--- src/rtl/jk_bank_sequencer.sv ---
// Round-robin sequencer that applies one J/K command at a time to a shared JK bank,
// using a single-cycle enable pulse followed by a programmable settle gap.
module jk_bank_sequencer #(
  parameter int N_REQ = 4,
  parameter int WIDTH = 8,
  parameter int IDX_W = 3,
  parameter int GAP   = 2
) (
  input  logic                     clk,
  input  logic                     rst,
  input  logic [N_REQ-1:0]         req_valid,
  input  logic [N_REQ-1:0]         req_j,
  input  logic [N_REQ-1:0]         req_k,
  input  logic [N_REQ*IDX_W-1:0]   req_idx,
  output logic [N_REQ-1:0]         req_ack,
  output logic [WIDTH-1:0]         q,
  output logic [WIDTH-1:0]         q_bar,
  output logic                     en_pulse,
  output logic [IDX_W-1:0]         sel,
  output logic                     err,
  output logic                     busy
);
  localparam int PW = (N_REQ > 1) ? $clog2(N_REQ) : 1;
  localparam logic [3:0] GAP_LD = (GAP > 0) ? 4'(GAP - 1) : 4'd0;

  typedef enum logic [1:0] {IDLE, ENABLE, SETTLE} state_t;

  state_t           state;
  logic [PW-1:0]    ptr, win, grant_id;
  logic             grant_any;
  logic             lat_j, lat_k;
  logic [IDX_W-1:0] lat_idx, grant_idx;
  logic [3:0]       cnt;

  assign q_bar = ~q;

  // Scan from the highest offset down so the lowest offset from ptr wins.
  always_comb begin
    int c;
    c = 0;
    grant_any = |req_valid;
    grant_id  = '0;
    for (int i = N_REQ - 1; i >= 0; i--) begin
      c = int'(ptr) + i;
      if (c >= N_REQ) c = c - N_REQ;
      if (req_valid[c]) grant_id = PW'(c);
    end
    grant_idx = req_idx[int'(grant_id)*IDX_W +: IDX_W];
  end

  always_ff @(posedge clk) begin
    if (rst) begin
      state    <= IDLE;
      q        <= '0;
      req_ack  <= '0;
      en_pulse <= 1'b0;
      err      <= 1'b0;
      busy     <= 1'b0;
      sel      <= '0;
      ptr      <= '0;
      win      <= '0;
      lat_j    <= 1'b0;
      lat_k    <= 1'b0;
      lat_idx  <= '0;
      cnt      <= '0;
    end else begin
      case (state)
        IDLE: begin
          if (grant_any) begin
            win      <= grant_id;
            lat_j    <= req_j[grant_id];
            lat_k    <= req_k[grant_id];
            lat_idx  <= grant_idx;
            sel      <= grant_idx;
            en_pulse <= 1'b1;
            req_ack  <= N_REQ'(1) << grant_id;
            err      <= (int'(grant_idx) >= WIDTH);
            busy     <= 1'b1;
            state    <= ENABLE;
          end
        end
        ENABLE: begin
          en_pulse <= 1'b0;
          req_ack  <= '0;
          err      <= 1'b0;
          ptr      <= (win == PW'(N_REQ - 1)) ? '0 : win + PW'(1);
          // Out-of-range commands are acked with err but leave the bank alone.
          if (int'(lat_idx) < WIDTH) begin
            case ({lat_j, lat_k})
              2'b01:   q[lat_idx] <= 1'b0;
              2'b10:   q[lat_idx] <= 1'b1;
              2'b11:   q[lat_idx] <= ~q[lat_idx];
              default: ;
            endcase
          end
          if (GAP > 0) begin
            state <= SETTLE;
            cnt   <= GAP_LD;
          end else begin
            state <= IDLE;
            busy  <= 1'b0;
          end
        end
        SETTLE: begin
          if (cnt == 4'd0) begin
            state <= IDLE;
            busy  <= 1'b0;
          end else begin
            cnt <= cnt - 4'd1;
          end
        end
        default: state <= IDLE;
      endcase
    end
  end
endmodule

--- config.mk ---
export PLATFORM = ihp-sg13g2
export DESIGN_NAME = jk_bank_sequencer
export DESIGN_NICKNAME = d
export VERILOG_FILES = /design/src/rtl/jk_bank_sequencer.sv
export SDC_FILE = /design/constraint.sdc
export NUM_CORES = 1
export LEC_CHECK = 0
export BUFFER_PORTS_ARGS = -buffer_cell sg13g2_buf_1
export CORE_AREA = 30 30 112 115
export DETAILED_ROUTE_END_ITERATION = 8
export DIE_AREA = 0 0 142 145
export PLACE_DENSITY_LB_ADDON = 0.08
export SETUP_SLACK_MARGIN = 0.5
export SKIP_CTS_REPAIR_TIMING = 1
export SYNTH_ARGS = -nofsm -noshare
export SYNTH_HDL_FRONTEND = slang
export SYNTH_SLANG_ARGS = --single-unit
--- constraint.sdc ---
create_clock -name clk -period 1.2 [get_ports clk]
set_input_delay 0.24 -clock clk [delete_from_list [all_inputs] [get_ports clk]]
set_output_delay 0.24 -clock clk [all_outputs]
set_load 0.01 [all_outputs]
# Word level (Yosys, flattened, before mapping)
# Cells that the tools add are included.
# word_totals
regBits	30
# op_classes
mul	1
magnitude_cmp	11
mux	44
eq_ne	9
n_bitwise	5
addsub	9
reduce_logical	14
shift	2
# op_table
operator	n
$lt A32 B4 Y1 const B	4
$mux W32	4
$pmux W8 S3	1
$not A8 Y8	2
$pmux W4 S2	2
$mux W1	15
$mux W2	7
$bmux W1 S2	6
$shiftx A12 B5 Y3	1
$sub A3 B3 Y4 const B	3
$reduce_and A2 Y1	5
$ge A3 B3 Y1 const B	3
$and A8 B8 Y8	1
$bwmux W8	1
$eq A2 B2 Y1 const B	4
$mux W4	2
$or A8 B8 Y8	1
$add A2 B2 Y3 const B	2
$ne A2 B2 Y1 const B	3
$pmux W1 S2	3
$pmux W2 S3	1
$reduce_bool A2 Y1	3
$eq A2 B1 Y1 const B	2
$logic_not A4 Y1	1
other kinds (18)	18

# Longest topological paths before layout
# Gate-level depths: netlist of run 1.
# logic_depth
ltp_word	13
mapped_depth	7

# Least setup slack after synthesis of run 1
# No wires, ideal clock.
# synth_timing
kind	register to register
startpoint	reg ptr[1]
endpoint	reg lat_j
setup_slack_ns	0.037
path_stages_with_launch	7
path_buffers	2
arrival_ns	1.024
setup_ns	0.139
synth_period_minus_slack_ns	1.163
path_cell_list	dfrbpq_1 mux2_1 a221oi_1 buf_4 buf_16 mux2_1 a221oi_1
# synth_between
elab_chain_len	12
# synth_rtl
element	line_no	source
start: declaration	29	logic [PW-1:0] ptr, win, grant_id;
start signal: assignment	86	ptr <= (win == PW'(N_REQ - 1)) ? '0 : win + PW'(1);
$add A2 B2 Y3	44	c = int'(ptr) + i;
$sub A3 B3 Y4 / $ge A3 B3 Y1 (equally long branches)	45	if (c >= N_REQ) c = c - N_REQ;
$mux W32	45	
$bmux W1 S2	46	if (req_valid[c]) grant_id = PW'(c);
$mux W1 (not written as such) (2 in a row)	46	
$mux W2 (3 in a row)	46	
$mux W2 *	46	
$bmux W1 S2 *	71	lat_j <= req_j[grant_id];
$mux W1 (not written as such) *	71	
end signal: assignment	71	
end: declaration	31	logic lat_j, lat_k;
# Mark *: on every way between the ends. The rest lies on a longest branch, timed or not. The select of a mux whose other input is x is not followed.
# A chain may end at the register's enable or synchronous reset.

# Worst setup path in the final report of run 1
# layout_timing
startpoint	reg ptr[1]
endpoint	reg lat_idx[2]
# layout_between
elab_chain_len	12
# layout_rtl
element	line_no	source
$add A2 B2 Y3	44	
$sub A3 B3 Y4 / $ge A3 B3 Y1 (equally long branches)	45	
$mux W32	45	
$bmux W1 S2	46	
$mux W1 (not written as such) (2 in a row)	46	
$mux W2 (3 in a row)	46	
$mux W2 *	46	
$mul A2 B2 Y4 *	48	grant_idx = req_idx[int'(grant_id)*IDX_W +: IDX_W];
$shiftx A12 B5 Y3 *	48	
end signal: assignment	73	lat_idx <= grant_idx;
end: declaration	32	logic [IDX_W-1:0] lat_idx, grant_idx;
# Marked as above.

==> results of run 1 <==
## worst reg2reg max path: cells and delay by family (launching register included)
kind                   cells  stage delay (ns)
flip-flops                 1             0.20
AO/OA/AOI/OAI              2             0.28
multiplexers               2             0.33
buffers and inverters      2             0.22
## layer usage
metal,share of wire (%),track usage [%]
Metal5,0,0
Metal4,1.4,0
Metal3,42,7.54
Metal2,57,10.5
## how the worst min path moves through the flow
stage | startpoint | to | slack, ns | depth (start not counted)
final | req_idx[9] | lat_idx[0] | 0.28 | 4
after global routing | req_k[3] | lat_k | 0.27 | 4
after CTS | rst | win[0] | 0.26 | 2
after detailed placement | req_ack[2] | req_ack[2] | 0.28 | 2
after global placement | req_ack[2] | req_ack[2] | 0.27 | 2
after floorplan | cnt[3] | cnt[3] | 0.26 | 2
## kinds of logic (layout without fill, tap and decap cells)
kind of cell	after synthesis	count (layout)	share of synthesized area [%]
muxes	13	13	8.20
other	2	30	0.472
xor gates and xnor gates	1	1	0.472
buffers and inverters	45	156	10.3
DFF	29	29	46.2
AOI/OAI and AO/OA	44	44	16.1
and+or+nand+nor	64	64	18.2
## where the power goes
group          internal, uW  switching [uW]
Combinational           304             250
Sequential             1410            49.7
Clock                   309             252
## synth_stat cells (all sizes together)
master | number | area (um2)
nor3 | 10 | 98.0
nand2 | 17 | 123
o21ai | 10 | 90.7
or3 | 1 | 12.7
nor2 | 14 | 102
nand3 | 3 | 27.2
dfrbpq | 29 | 1420
nor4 | 1 | 21.8
nand3b | 2 | 25.4
nor2b | 6 | 54.4
and2 | 3 | 27.2
buf | 9 | 122
a22oi | 5 | 54.2
xor2 | 1 | 14.5
inv | 36 | 196
nand2b | 7 | 68.9
mux2 | 13 | 252
a21oi | 13 | 118
tielo | 1 | 7.26
tiehi | 1 | 7.26
a221oi | 16 | 232
## layout make-up
| type | instances | area (um2) |
|---|---|---|
| clock buffers | 12 | 152 |
| clock inverters | 3 | 16.3 |
| fillers | 339 | 1990 |
| inverters | 36 | 240 |
| multi-input cells | 122 | 1470 |
| flip-flops and latches | 29 | 1450 |
| tie cells | 30 | 218 |
| repair buffers | 105 | 1250 |
## flip-flops by register name, indices dropped and copies added, names as in the netlist, 2 cells and up
name	cells
cnt	4
lat_idx	3
win	2
state	2
q	8
req_ack	4
ptr	2
## stage by stage
stage | instances | worst slack (ns) | hold WS [ns] | TNS, ns
3_5_place_dp | 290 | -0.0828 | 0.276 | -0.331
5_1_grt | 337 | -0.0421 | 0.266 | -0.0730
4_1_cts | 305 | 0.00784 | 0.258 | 0
2_1_floorplan | 226 | 0.0765 | 0.259 | 0
3_3_place_gp | 290 | -0.0496 | 0.271 | -0.196
6_report | 337 | 0.0292 | 0.276 | 0
==> results.ini, run 1 <==
[run_status]
outcome = complete, no violations

[placement]
hpwlAfterDp_um = 5280
placement.cell_area_um2 = 3790
place.port_buffers = 50
gp_congestion = 0.560

[route]
vias = 1690
route.detailed.vias_per_inst = 5.01
metal3_length_um = 3090
antenna_left = 0
route.final.wire_length_um = 7360
wl_metal4_um = 102
drt-wirelength-per-cell_um = 21.8
drt_first_iter_violations = 119
drtPass1Iterations = 5
post_route_metal2_wirelength_um = 4170
drc = 0

[sta]
final_max_slew_viol_count = 0
layout_worst_path_cycle_share_pct = 97.6
maxClockFrequency_mhz = 854
slew-limit-headroom_pct = 84.6
timing.final.crit_period_ns = 1.17
number_of_max_fanout_violations_in_the_final_report = 0
setup-violations-final = 0
finalHoldViolCount = 0
grt_setup_unrepaired = true
finClkSkew_ns = 0.00837
worst-slew-pin-transition_ns = 0.386

[yosys]
syn-mean-instance-area_um2 = 15.5
synth_sequential_area_ratio_pct = 46.2
syn_area_um2 = 3080
synthesis.yosys.warnings = 1
synth.distinct_cells = 27
netlist_instances = 198
post_synthesis_register_bit_count = 29

[global_route]
grt.overflow.total = 0
grt_util_all_layers_pct = 4.44
largest_net_degree_at_the_start_of_global_routing = 9
grt_antenna_before_repair = 0
grt_pass1_wl_um = 10000
first_global_vias = 1625

[layout]
antenna_cells_inserted = 0
non_filler_cell_area_final_um2 = 4800
postLayoutCoreUtil_pct = 70.7
flow.area_growth_from_synthesis_pct = 56.0
layout.nets = 359
final_layout_size_suffix_gt1_share_pct = 35.9
layout.cells.most_common_list = 65 x sg13g2_buf_1, 29 x sg13g2_inv_1, 29 x sg13g2_tiehi, 23 x sg13g2_buf_8, 18 x sg13g2_dfrbpq_2
layout_commonest_cell = sg13g2_buf_1

[setup_path]
critPathLaunchType = flop
startpoint = ptr[1]
path_max_fanout = 8
critPathSlowestCell = sg13g2_dfrbpq_2
critical-path-top-delay-family = multiplexers
ordered_cell_list_for_the_critical_path = mux2_1, a221oi_1, buf_2, buf_8, mux2_2, a221oi_1
path_common_cell = sg13g2_a221oi_1
startpoint_to_endpoint_class_of_the_critical_path = flop to flop
data_required_time_at_the_worst_endpoint_ns = 1.28
reg2reg_path_depth = 6
worstSetupEndpoint = lat_idx[2]
critical_path_cell_count = 6
cp.arrival_ns = 1.25
cpPeakStageDelay_ns = 0.20
r2r_start = ptr[1]
ff2ff_setup_slack_ns = 0.03
worst_r2r_endpoint = lat_idx[2]
buffer_and_inverter_count_on_the_worst_path = 2
setup.worst_path.end_class = flop

[clocking]
cts.reportedPaths.clkPinSlew_ns = 0.04
clk-insertion-delay-late_ns = 0.22
cts-buffers-inserted = 9
root_buffer = sg13g2_buf_4
clock_sink_count = 29
clock_tree.buffer_depth = 2
maximum_level_of_the_cts_h_tree = 3
tritoncts_clock_tree = done

[floorplanning]
io-pin-count = 52
die_area_um2 = 20600
core_area_um2 = 6790
tapcell.inserted = 0
chipWidth_um = 142
number_of_placement_rows = 22
dieHeight_um = 145
start_util_pct = 45.3

[pwr]
total_power_uw = 2580
pwr_density_cell_nw_per_um2 = 538
vdd_ir_drop_max_mv = 6.33
p_leak_uw = 0.160

[flow_run]
max_cap_violations = 0

[worst_hold_path]
hold_path_class = input port to flop

No activity file was read; power rests on OpenSTA's default activity.
==> run 2, diff against run 1 <==
--- a/config.mk
+++ b/config.mk
@@ -9,7 +9,9 @@
 export CORE_AREA = 30 30 112 115
 export DETAILED_ROUTE_END_ITERATION = 8
 export DIE_AREA = 0 0 142 145
+export GPL_TIMING_DRIVEN = 0
 export PLACE_DENSITY_LB_ADDON = 0.08
+export REMOVE_ABC_BUFFERS = 1
 export SETUP_SLACK_MARGIN = 0.5
 export SKIP_CTS_REPAIR_TIMING = 1
 export SYNTH_ARGS = -nofsm -noshare
==> run 2 against run 1 <==
Against the previous run:
- the flow now finishes with violations (setup timing)
- critical endpoint is now lat_k
- die area did not move
- critical path depth fell by 1
- global-route usage rose by 0.053 points
- via count fell by 0.18%
- power fell by 3.8%
- sequential share of layout area rose by 2.0 points
- sequential power barely moved
- highest routed layer unchanged
- final cell count fell by 4.7%
- utilization fell by 4.5 points
- clock power fell by 7.3%
==> results.ini, run 2 (synthesized netlist as in run 1, its figures left out) <==
[global_route]
grt_util_metal4_pct = 0  ; unchanged
layer_with_the_highest_usage_after_global_routing = Metal2
grt.metal3_usage_pct = 7.70  ; +0.16 points
grt_util_all_layers_pct = 4.50  ; +0.053 points
grt.overflow.total = 0  ; unchanged
largest_net_degree_at_the_start_of_global_routing = 9  ; unchanged
globalRoutemetal2Util_pct = 10.5  ; +0.043 points
grt_pass1_wl_um = 10200  ; +1.6%
grt_antenna_before_repair = 0  ; unchanged
first_global_vias = 1596  ; -1.8%

[sta]
maxClockFrequency_mhz = 811  ; -5.0%
final_max_slew_viol_count = 0  ; unchanged
setup-violations-final = 4  ; +4
slew-limit-headroom_pct = 83.3  ; -1.3 points
finClkSkew_ns = 0.00458  ; -0.00379 ns
grt_setup_unrepaired = true
layout_worst_path_cycle_share_pct = 103  ; +5.1 points
finalHoldViolCount = 0  ; unchanged
worst-slew-pin-transition_ns = 0.419  ; +0.0331 ns
number_of_max_fanout_violations_in_the_final_report = 0  ; unchanged
tns_ns = -0.0863  ; -0.0863 ns
hold_ws_ns = 0.277  ; +0.00150 ns
timing.final.crit_period_ns = 1.23  ; +0.0616 ns
setup_slack_ns = -0.0323  ; -0.0616 ns

[setup_path]
path_common_cell = sg13g2_a221oi_1
critPathLaunchType = flop
setup.worst_path.end_class = flop
critPathSlowestCell = sg13g2_dfrbpq_2
startpoint_to_endpoint_class_of_the_critical_path = flop to flop
reg2reg_path_depth = 5  ; -1
cp.arrival_ns = 1.31  ; +0.06 ns
cpPeakStageDelay_ns = 0.21  ; about the same
r2r_start = ptr[1]
data_required_time_at_the_worst_endpoint_ns = 1.28  ; about the same
path_max_fanout = 6  ; -2
startpoint = ptr[1]
ordered_cell_list_for_the_critical_path = mux2_1, a221oi_1, buf_2, mux2_2, a221oi_1

[route]
drt-wirelength-per-cell_um = 23.4  ; +7.3%
antenna_left = 0  ; unchanged
route.final.wire_length_um = 7520  ; +2.2%
drtPass1Iterations = 4  ; -1
drt_first_iter_violations = 108  ; -9.2%
route.detailed.vias_per_inst = 5.26  ; +4.8%
vias = 1687  ; -0.18%
drc = 0  ; unchanged

[layout]
final_layout_size_suffix_gt1_share_pct = 30.2  ; -5.7 points
antenna_cells_inserted = 0  ; unchanged
nFillCells = 352  ; +3.8%
layout_commonest_cell = sg13g2_buf_1
layout_top_registers = q: 8 flops, cnt: 4 flops, req_ack: 4 flops
largest_register = q
non_filler_cell_area_final_um2 = 4490  ; -6.4%
final_cells = 321  ; -4.7%
largest_register_ff_count = 8  ; unchanged
layout.cells.most_common_list = 55 x sg13g2_buf_1, 30 x sg13g2_inv_1, 29 x sg13g2_tiehi, 21 x sg13g2_buf_8
flow.area_growth_from_synthesis_pct = 46.1
layout.nets = 346  ; -3.6%

[worst_hold_path]
min_delay_path_depth = 4  ; unchanged
hold_sp = req_j[3]
hold_path_class = input port to flop

[pwr]
p_leak_uw = 0.173  ; +8.3%
vdd_ir_drop_max_mv = 6.99  ; +10%
pwr_density_cell_nw_per_um2 = 553  ; +2.8%
total_power_uw = 2480  ; -3.8%

[clocking]
root_buffer = sg13g2_buf_4
clock_sink_count = 29  ; unchanged
tritoncts_clock_tree = done
clock_tree.buffer_depth = 2  ; unchanged
clk-insertion-delay-late_ns = 0.22  ; about the same
cts.reportedPaths.clkPinSlew_ns = 0.04  ; about the same
cts-buffers-inserted = 9  ; unchanged
maximum_level_of_the_cts_h_tree = 3  ; unchanged

[floorplanning]
die_area_um2 = 20600  ; unchanged
io-pin-count = 52  ; unchanged
core_area_um2 = 6790  ; unchanged
tapcell.inserted = 0  ; unchanged
number_of_placement_rows = 22  ; unchanged
dieHeight_um = 145  ; unchanged
chipWidth_um = 142  ; unchanged
start_util_pct = 45.3  ; unchanged

[placement]
hpwlAfterDp_um = 5380  ; +1.8%
place.port_buffers = 50  ; unchanged
dp_cells = 275  ; -5.2%
gp_congestion = 0.562  ; +0.32%
placement.cell_area_um2 = 3580  ; -5.7%

[run_status]
outcome = complete, but fails checks
failed_checks = setup timing

[flow_run]
max_cap_violations = 0  ; unchanged

-- run 2: metrics by stage --
stage / setup slack (ns) / util (%)
2_1_floorplan: -0.412 / -
3_3_place_gp: -0.803 / 51.9
3_5_place_dp: -0.215 / 52.7
4_1_cts: -0.184 / 54.9
5_1_grt: -0.144 / 66.2
6_report: -0.0323 / 66.2
-- run 2: area by class of cell --
class,instances,area (um2),area share (%)
tie cells,30,218,4.85
flip-flops and latches,29,1450,32.3
repair buffers,92,1050,23.4
clock inverters,3,16.3,0.363
clock buffers,9,131,2.91
multi-input cells,122,1390,30.9
inverters,36,238,5.29
-- run 2: final timing paths --
path,end,slack [ns]
hold reg to reg,cnt[3],0.29
setup reg to reg,lat_k,-0.03
hold / removal,lat_j,0.28
setup / recovery,lat_k,-0.03
-- run 2: power breakdown --
part	internal, uW	switching (uW)
Sequential	1410	52.8
Clock	281	239
Combinational	258	237
-- run 2: critical path: cells and delay by family (launching register included) --
family                 cells  cell delay (ns)
buffers and inverters      1             0.18
flip-flops                 1             0.21
multiplexers               2             0.36
AO/OA/AOI/OAI              2             0.33
-- run 2: routing by layer --
metal | vias up | routed length (um) | share of wire, %
Metal5 | - | 0 | 0
Metal4 | 0 | 136 | 1.8
Metal3 | 41 | 3270 | 44
Metal2 | 732 | 4110 | 55
Metal1 | 914 | - | -
